==> src/rtl/dmem_stall_ctrl.sv <==
// Multi-cycle data memory with a stall handshake, byte-enabled stores and sticky
// detection of misaligned or out-of-range accesses.
module dmem_stall_ctrl #(
   parameter int unsigned DATA_W = 32,
   parameter int unsigned DEPTH  = 64,
   parameter int unsigned RD_LAT = 2,
   parameter int unsigned WR_LAT = 1
) (
   input  logic                clk,
   input  logic                rst,
   input  logic                req_valid,
   input  logic                req_we,
   input  logic [31:0]         req_addr,
   input  logic [DATA_W-1:0]   req_wdata,
   input  logic [DATA_W/8-1:0] req_be,
   output logic                stall,
   output logic                rd_valid,
   output logic [DATA_W-1:0]   rd_data,
   output logic                err,
   output logic [31:0]         err_addr
);

   localparam int unsigned AW = $clog2(DEPTH);
   localparam int unsigned NB = DATA_W / 8;
   localparam logic [31:0] ADDR_LIMIT = 32'(4 * DEPTH);
   // BUSY counts down to zero, so it is entered with latency-2.
   localparam logic [2:0] RD_CNT = (RD_LAT > 1) ? 3'(RD_LAT - 2) : 3'd0;
   localparam logic [2:0] WR_CNT = (WR_LAT > 1) ? 3'(WR_LAT - 2) : 3'd0;

   typedef enum logic [1:0] {StIdle, StBusy, StDone} stateT;

   logic [DATA_W-1:0] mem [DEPTH];

   stateT             stateQ, stateD;
   logic [2:0]        cntQ, cntD;
   logic              reqWeQ;
   logic [AW-1:0]     reqIdxQ;
   logic [DATA_W-1:0] reqWdataQ;
   logic [NB-1:0]     reqBeQ;
   logic              rdValidQ;
   logic [DATA_W-1:0] rdDataQ;
   logic              errQ;
   logic [31:0]       errAddrQ;

   logic              reqBad;
   logic [AW-1:0]     reqIdx;
   logic              memWe;
   logic [AW-1:0]     memIdx;
   logic [DATA_W-1:0] memWdata;
   logic [NB-1:0]     memBe;
   logic              rdLoad;
   logic [AW-1:0]     rdIdx;
   logic              setErr;

   assign reqIdx = req_addr[AW+1:2];
   assign reqBad = (req_addr[1:0] != 2'b00) || (req_addr >= ADDR_LIMIT);

   always_ff @(posedge clk or negedge rst) begin
      if (!rst) begin
         stateQ <= StIdle;
         cntQ   <= 3'd0;
      end else begin
         stateQ <= stateD;
         cntQ   <= cntD;
      end
   end

   always_comb begin
      stateD = stateQ;
      cntD   = cntQ;
      unique case (stateQ)
         StIdle: begin
            if (req_valid && !reqBad) begin
               if (req_we) begin
                  if (WR_LAT > 1) begin
                     stateD = StBusy;
                     cntD   = WR_CNT;
                  end else begin
                     stateD = StDone;
                  end
               end else begin
                  if (RD_LAT > 1) begin
                     stateD = StBusy;
                     cntD   = RD_CNT;
                  end else begin
                     stateD = StDone;
                  end
               end
            end
         end
         StBusy: begin
            if (cntQ == 3'd0) stateD = StDone;
            else              cntD   = cntQ - 3'd1;
         end
         StDone:  stateD = StIdle;
         default: stateD = StIdle;
      endcase
   end

   always_comb begin
      stall    = 1'b0;
      memWe    = 1'b0;
      memIdx   = reqIdxQ;
      memWdata = reqWdataQ;
      memBe    = reqBeQ;
      rdLoad   = 1'b0;
      rdIdx    = reqIdxQ;
      setErr   = 1'b0;
      unique case (stateQ)
         StIdle: begin
            if (req_valid) begin
               if (reqBad) begin
                  setErr = 1'b1;
               end else if (req_we) begin
                  if (WR_LAT > 1) begin
                     stall = 1'b1;
                  end else begin
                     memWe    = 1'b1;
                     memIdx   = reqIdx;
                     memWdata = req_wdata;
                     memBe    = req_be;
                  end
               end else begin
                  if (RD_LAT > 1) begin
                     stall = 1'b1;
                  end else begin
                     rdLoad = 1'b1;
                     rdIdx  = reqIdx;
                  end
               end
            end
         end
         StBusy: begin
            stall = 1'b1;
            if (cntQ == 3'd0) begin
               if (reqWeQ) memWe  = 1'b1;
               else        rdLoad = 1'b1;
            end
         end
         default: ;
      endcase
   end

   always_ff @(posedge clk or negedge rst) begin
      if (!rst) begin
         reqWeQ    <= 1'b0;
         reqIdxQ   <= '0;
         reqWdataQ <= '0;
         reqBeQ    <= '0;
         rdValidQ  <= 1'b0;
         rdDataQ   <= '0;
         errQ      <= 1'b0;
         errAddrQ  <= 32'd0;
      end else begin
         if (stateQ == StIdle && req_valid) begin
            reqWeQ    <= req_we;
            reqIdxQ   <= reqIdx;
            reqWdataQ <= req_wdata;
            reqBeQ    <= req_be;
         end
         rdValidQ <= rdLoad;
         if (rdLoad) rdDataQ <= mem[rdIdx];
         if (setErr) begin
            errQ <= 1'b1;
            if (!errQ) errAddrQ <= req_addr;
         end
      end
   end

   // The array is never reset; rst gating keeps a request seen during reset out of it.
   always_ff @(posedge clk) begin
      if (memWe && rst) begin
         for (int b = 0; b < NB; b++) begin
            if (memBe[b]) mem[memIdx][8*b +: 8] <= memWdata[8*b +: 8];
         end
      end
   end

   assign rd_valid = rdValidQ;
   assign rd_data  = rdDataQ;
   assign err      = errQ;
   assign err_addr = errAddrQ;

endmodule
==> config.mk <==
export PLATFORM = ihp-sg13g2
export DESIGN_NAME = dmem_stall_ctrl
export DESIGN_NICKNAME = d
export VERILOG_FILES = /design/src/rtl/dmem_stall_ctrl.sv
export SDC_FILE = /design/constraint.sdc
export NUM_CORES = 2
export LEC_CHECK = 0
export BUFFER_PORTS_ARGS = -buffer_cell sg13g2_buf_4
export CAP_MARGIN = 10
export CORE_ASPECT_RATIO = 1.5
export CORE_MARGIN = 35
export CORE_UTILIZATION = 61
export DETAILED_ROUTE_END_ITERATION = 10
export GPL_ROUTABILITY_DRIVEN = 0
export PLACE_DENSITY = 0.81
export SYNTH_ARGS = -nofsm -noshare
export SYNTH_HDL_FRONTEND = slang
export SYNTH_SLANG_ARGS = --single-unit
==> constraint.sdc <==
create_clock -name clk -period 2.4 [get_ports clk]
set_input_delay 0.36 -clock clk [delete_from_list [all_inputs] [get_ports clk]]
set_output_delay 0.36 -clock clk [all_outputs]
set_load 0.01 [all_outputs]
# == Yosys cells after proc, flatten, opt, wreduce, memory -nomap -nowiden ==
# Memory sizes are Yosys's and may differ from the RTL's. A register that Yosys moved wholly into a read port is not among the register bits.
# Index checks and enable logic that the tools add are counted.
# word_totals
regBits,82
in_bits,72
ramBits,2048
n_memories,1
# classes
n_eq_ne,5
n_addsub,1
n_lt_le_gt_ge,1
mux,48
n_bitwise,1
reduce_logical,13
# mem_list
name,words,word_bits,rd,rd_ports_with_merged_regs,write_ports,line,source
mem,64,32,1,1,1,32,logic [DATA_W-1:0] mem [DEPTH];
# ops
cell,n
$mux W32,4
$ge A32 B9 Y1 const B,1
$mux W1,26
$mux W6,4
$mux W4,4
$mux W3,3
$ne A2 B2 Y1 const B,4
$mux W2,3
$pmux W3 S2,1
$pmux W1 S2,2
$pmux W2 S2,1
$reduce_and A2 Y1,2
$reduce_and A4 Y1,1
$reduce_bool A2 Y1,2
$logic_and A1 B1 Y1,3
$logic_not A3 Y1,1
$sub A3 B1 Y3 const B,1
$eq A2 B1 Y1 const B,1
$logic_not A1 Y1,2
$logic_not A2 Y1,1
$logic_or A1 B1 Y1,1
$not A1 Y1,1

# == Depth between registers and ports, before layout ==
# logic_depth
ltp_word,8
depth_mapped,13
ltp_nobuf,7

# == Least setup slack after synthesis ==
# No wires, ideal clock.
# synth_timing
path_kind,input to register
startpoint,input port req_addr[10]
endpoint,memory mem[24][23]
setup_slack_ps,621
n_path_buf,6
path_stages,12
required_ps,2274
t_arrival_ps,1653
path_cell_list,nor4_2 -> nand4_1 -> buf_4 -> nor3_2 -> buf_8 -> mux2_2 -> buf_8 -> buf_16 -> buf_8 -> or2_1 -> buf_8 -> o21ai_1
# synth_between
elab_chain_cells,8
word_cells_on_any_way,18
classes_between,order compare (1); mux (15); reduce/logical (2)
# synth_lines
item,line,source
from (decl),13,"input logic [31:0] req_addr,"
$ge A32 B9 Y1 *,56,assign reqBad = (req_addr[1:0] != 2'b00) || (req_addr >= ADDR_LIMIT);
$logic_or A1 B1 Y1 *,56,
$mux W1 or $mux W4 (tied branches),112,if (reqBad) begin
$mux W1 or $mux W4 (tied branches),111,if (req_valid) begin
$pmux W1 S2 or $mux W4 (tied branches),109,unique case (stateQ)
$logic_and A1 B1 Y1 or $mux W1 (tied branches),"172, 174",
$mux W1,172,if (memWe && rst) begin
$mux W1 (implied by the code),174,if (memBe[b]) mem[memIdx][8*b +: 8] <= memWdata[8*b +: 8];
to (decl),32,
# Mark *: on every way between the ends. The rest lies on a longest branch, timed or not.

# == Final worst setup path ==
# layout_timing
startpoint,input port req_addr[0]
endpoint,memory mem[29][19]
# layout_between
elab_chain_cells,8
word_cells_on_any_way,19
classes_between,order compare (1); mux (15); reduce/logical (3)
# layout_lines
item,line
$ge A32 B9 Y1 or $reduce_bool A2 Y1 (tied branches),56
$logic_or A1 B1 Y1 *,56
$mux W1 or $mux W4 (tied branches),112
$mux W1 or $mux W4 (tied branches),111
$pmux W1 S2 or $mux W4 (tied branches),109
$logic_and A1 B1 Y1 or $mux W1 (tied branches),"172, 174"
$mux W1,172
$mux W1 (implied by the code),174
# Marks and branches as above.

==> results.toml <==
[outcome]
run_status = "finished, violations left"
violations = "fanout limit, setup timing"

[drt]
ant_nets = 0
route.detailed.drc = 0
viasPerCell = 7.01
wl_metal2_um = 235000
dr_wl_metal3_um = 169000
wl_per_cell_um = 41.1
drt_iter0_markers = 7053
firstDrtPassIters = 5
drt_wl_total_um = 456000
num_vias = 77759
metal4_length_um = 50500

[sta]
worst_pin_slew_ps = 771
clock_skew_ps = 18.0
drv_fanout = 1
fmax_ghz = 0.414
setup_viol = 4
setup_tns_ps = -22.7
fin_crit_ps = 2420
timing.final.ws_setup_ps = -15.8
slew_viol_final = 0
hold_ws_ps = 116
relSlewSlack_pct = 69.3
post-route-period-util_pct = 101
hold_viol_final = 0

[floorplanning]
dieArea_um2 = 411000
ios = 139
core_um2 = 322000
dieHeight_um = 768
fp.dieW_um = 536
start_util_pct = 61.6
taps = 0
core.rowCount = 183

[setup_path]
critPathArrivalTime_ps = 2730
crit_type = "in2reg"
reg2reg_depth = 9
path_max_fanout = 8
crit_path_start_kind = "input pin"
required_ps = 2720
cp-end-kind = "flip-flop"

[logic_synthesis]
syn_inst = 8013
synth_compound_area_share_pct = 10.1
yosys_warnings = 1
ys_seq_elements = 2162
ys_seq_area_share_pct = 53.4
ys_types = 37
yosys_most_used_dff = "dfrbpq_1"
muxShareOfSynthArea_pct = 21.8
synth_comb_area_leader = "multiplexers"
synth.avg_cell_area_um2 = 24.7
synthXorXnorAreaFrac_pct = 0
synth-simple-area-share_pct = 3.57
netlist_area_um2 = 198000

[finish]
drive_above_1_share_pct = 11.2
fin_nets = 11127
final_cell_mix = "dfrbpq_1, tiehi, o21ai_1"
final_core_util_pct = 70.8
final_cell_area_um2 = 228000
area_growth_pct = 14.9
antennaDiodeCount = 0
final_common_cell = "dfrbpq_1"

[run]
drv_cap = 0

[grt]
grt_pass1_vias = 75994
grt_max_degree = 17
grt_overflow = 0
grt_use_total_pct = 13.8
antenna_found_initial = 11
grt_pass1_wl_um = 653000

[cts]
clk_path_buf_depth = 4
clkSinkCount = 2162
cts_tree = "built"
clk_pin_slew_ps = 20
clk_latency_ps = 470
clockRootBuffer = "buf_16"
numCtsBuffers = 352
h-tree-depth = 6

[place]
postPlaceCellArea_um2 = 209000
dp_hpwl_um = 339000
port_buffers = 138
dp_slack_ps = -135

[power_and_ir_drop]
vdd_drop_max_uv = 18500
p_leak_uw = 7.80
p_per_area_nw_per_um2 = 398

[min_path]
whs_path_depth = 2
min_path_type = "in2reg"
-- flip-flops by register name, summed over array words and instances, names as in the netlist --
signal and count:
rd_data 32, rdIdx 6, err_addr 32, cntQ 3, rd_valid 1, reqWdataQ 32
reqWeQ 1, stateQ 2, mem 2048, reqBeQ 4, err 1
-- through the flow --
| stage | instances | total power (uW) |
|---|---|---|
| after CTS | 11095 | 90200 |
| after floorplan | 10060 | 54200 |
| final | 11099 | 90600 |
| after global placement | 10631 | 54900 |
| after detailed placement | 10633 | 55000 |
| after global routing | 11099 | 92000 |
-- logic make-up (layout without fill, tap and decap cells) --
family | count (synthesis) | after routing
other cells | 1 | 2048
flops | 2162 | 2162
mux | 1844 | 1844
buf+inv | 1064 | 2103
simple gates | 783 | 783
compound gates | 2159 | 2159
-- routing by layer --
metal / track usage [%] / vias to the layer above / part of all wire (%)
Metal5: 0.0513 / - / 0.32
Metal4: 2.60 / 148 / 11
Metal3: 18.4 / 4583 / 37
Metal2: 36.0 / 37523 / 51
Metal1: - / 35505 / -
-- area by class of cell --
cell class	instances	area (um^2)
Timing Repair Buffer	1682	18700
Tie cell	2048	14900
Inverter	23	129
Fill cell	12481	93800
Clock buffer	398	18100
Sequential cell	2162	106000
Multi-Input combinational cell	4786	70200
-- worst max-delay path, stage by stage --
cell and delay, ps:
dlygate4sd3_1 380, buf_4 90, nor4_2 130, nand4_1 190, buf_2 220, nor4_2 350
a22oi_1 410, buf_2 190, or2_1 240, o21ai_1 150
-- synthesized netlist by cell type, types with 26 or more instances --
cell type | number | area [um^2]
nand2_1 | 109 | 791
o21ai_1 | 1951 | 17700
nor2_1 | 91 | 660
buf_1 | 46 | 334
a21oi_1 | 47 | 426
nand3_1 | 54 | 490
buf_2 | 152 | 1380
buf_8 | 549 | 12900
dfrbpq_1 | 2162 | 106000
nand2b_1 | 122 | 1110
buf_4 | 194 | 2820
mux2_1 | 1356 | 24600
a22oi_1 | 124 | 1350
nand4_1 | 26 | 283
mux4_1 | 485 | 18500
buf_16 | 100 | 4540
or2_1 | 256 | 2320
nor2b_1 | 30 | 272
-- worst paths after layout --
kind / end / start / slack, ps
setup / recovery: mem[29][19]$_DFFE_PP_ / req_addr[0] / -20
hold / removal: reqWdataQ[8]$_DFFE_PN0P_ / req_wdata[8] / 120
setup reg to reg: mem[32][20]$_DFFE_PP_ / rdIdx[3]$_DFFE_PN0P_ / 150
hold reg to reg: mem[28][22]$_DFFE_PP_ / mem[28][22]$_DFFE_PP_ / 290
max in group asynchronous: rd_data[15]$_DFFE_PN0P_ / rst / 970
min in group asynchronous: reqBeQ[0]$_DFFE_PN0P_ / rst / 370
-- power breakdown --
part	total, uW	internal [uW]	switching (uW)
Combinational	6010	2710	3290
Sequential	48900	48900	31.3
Clock	35700	24100	11600
Total	90600	75700	14900
-- what timing repair did --
item,CTS,global route
setup buffers,0,3
setup endpoints to repair,0,105
resized for setup,0,4
hold endpoints to repair,64,1
hold buffers,64,1
(Power assumes the default switching activity.)
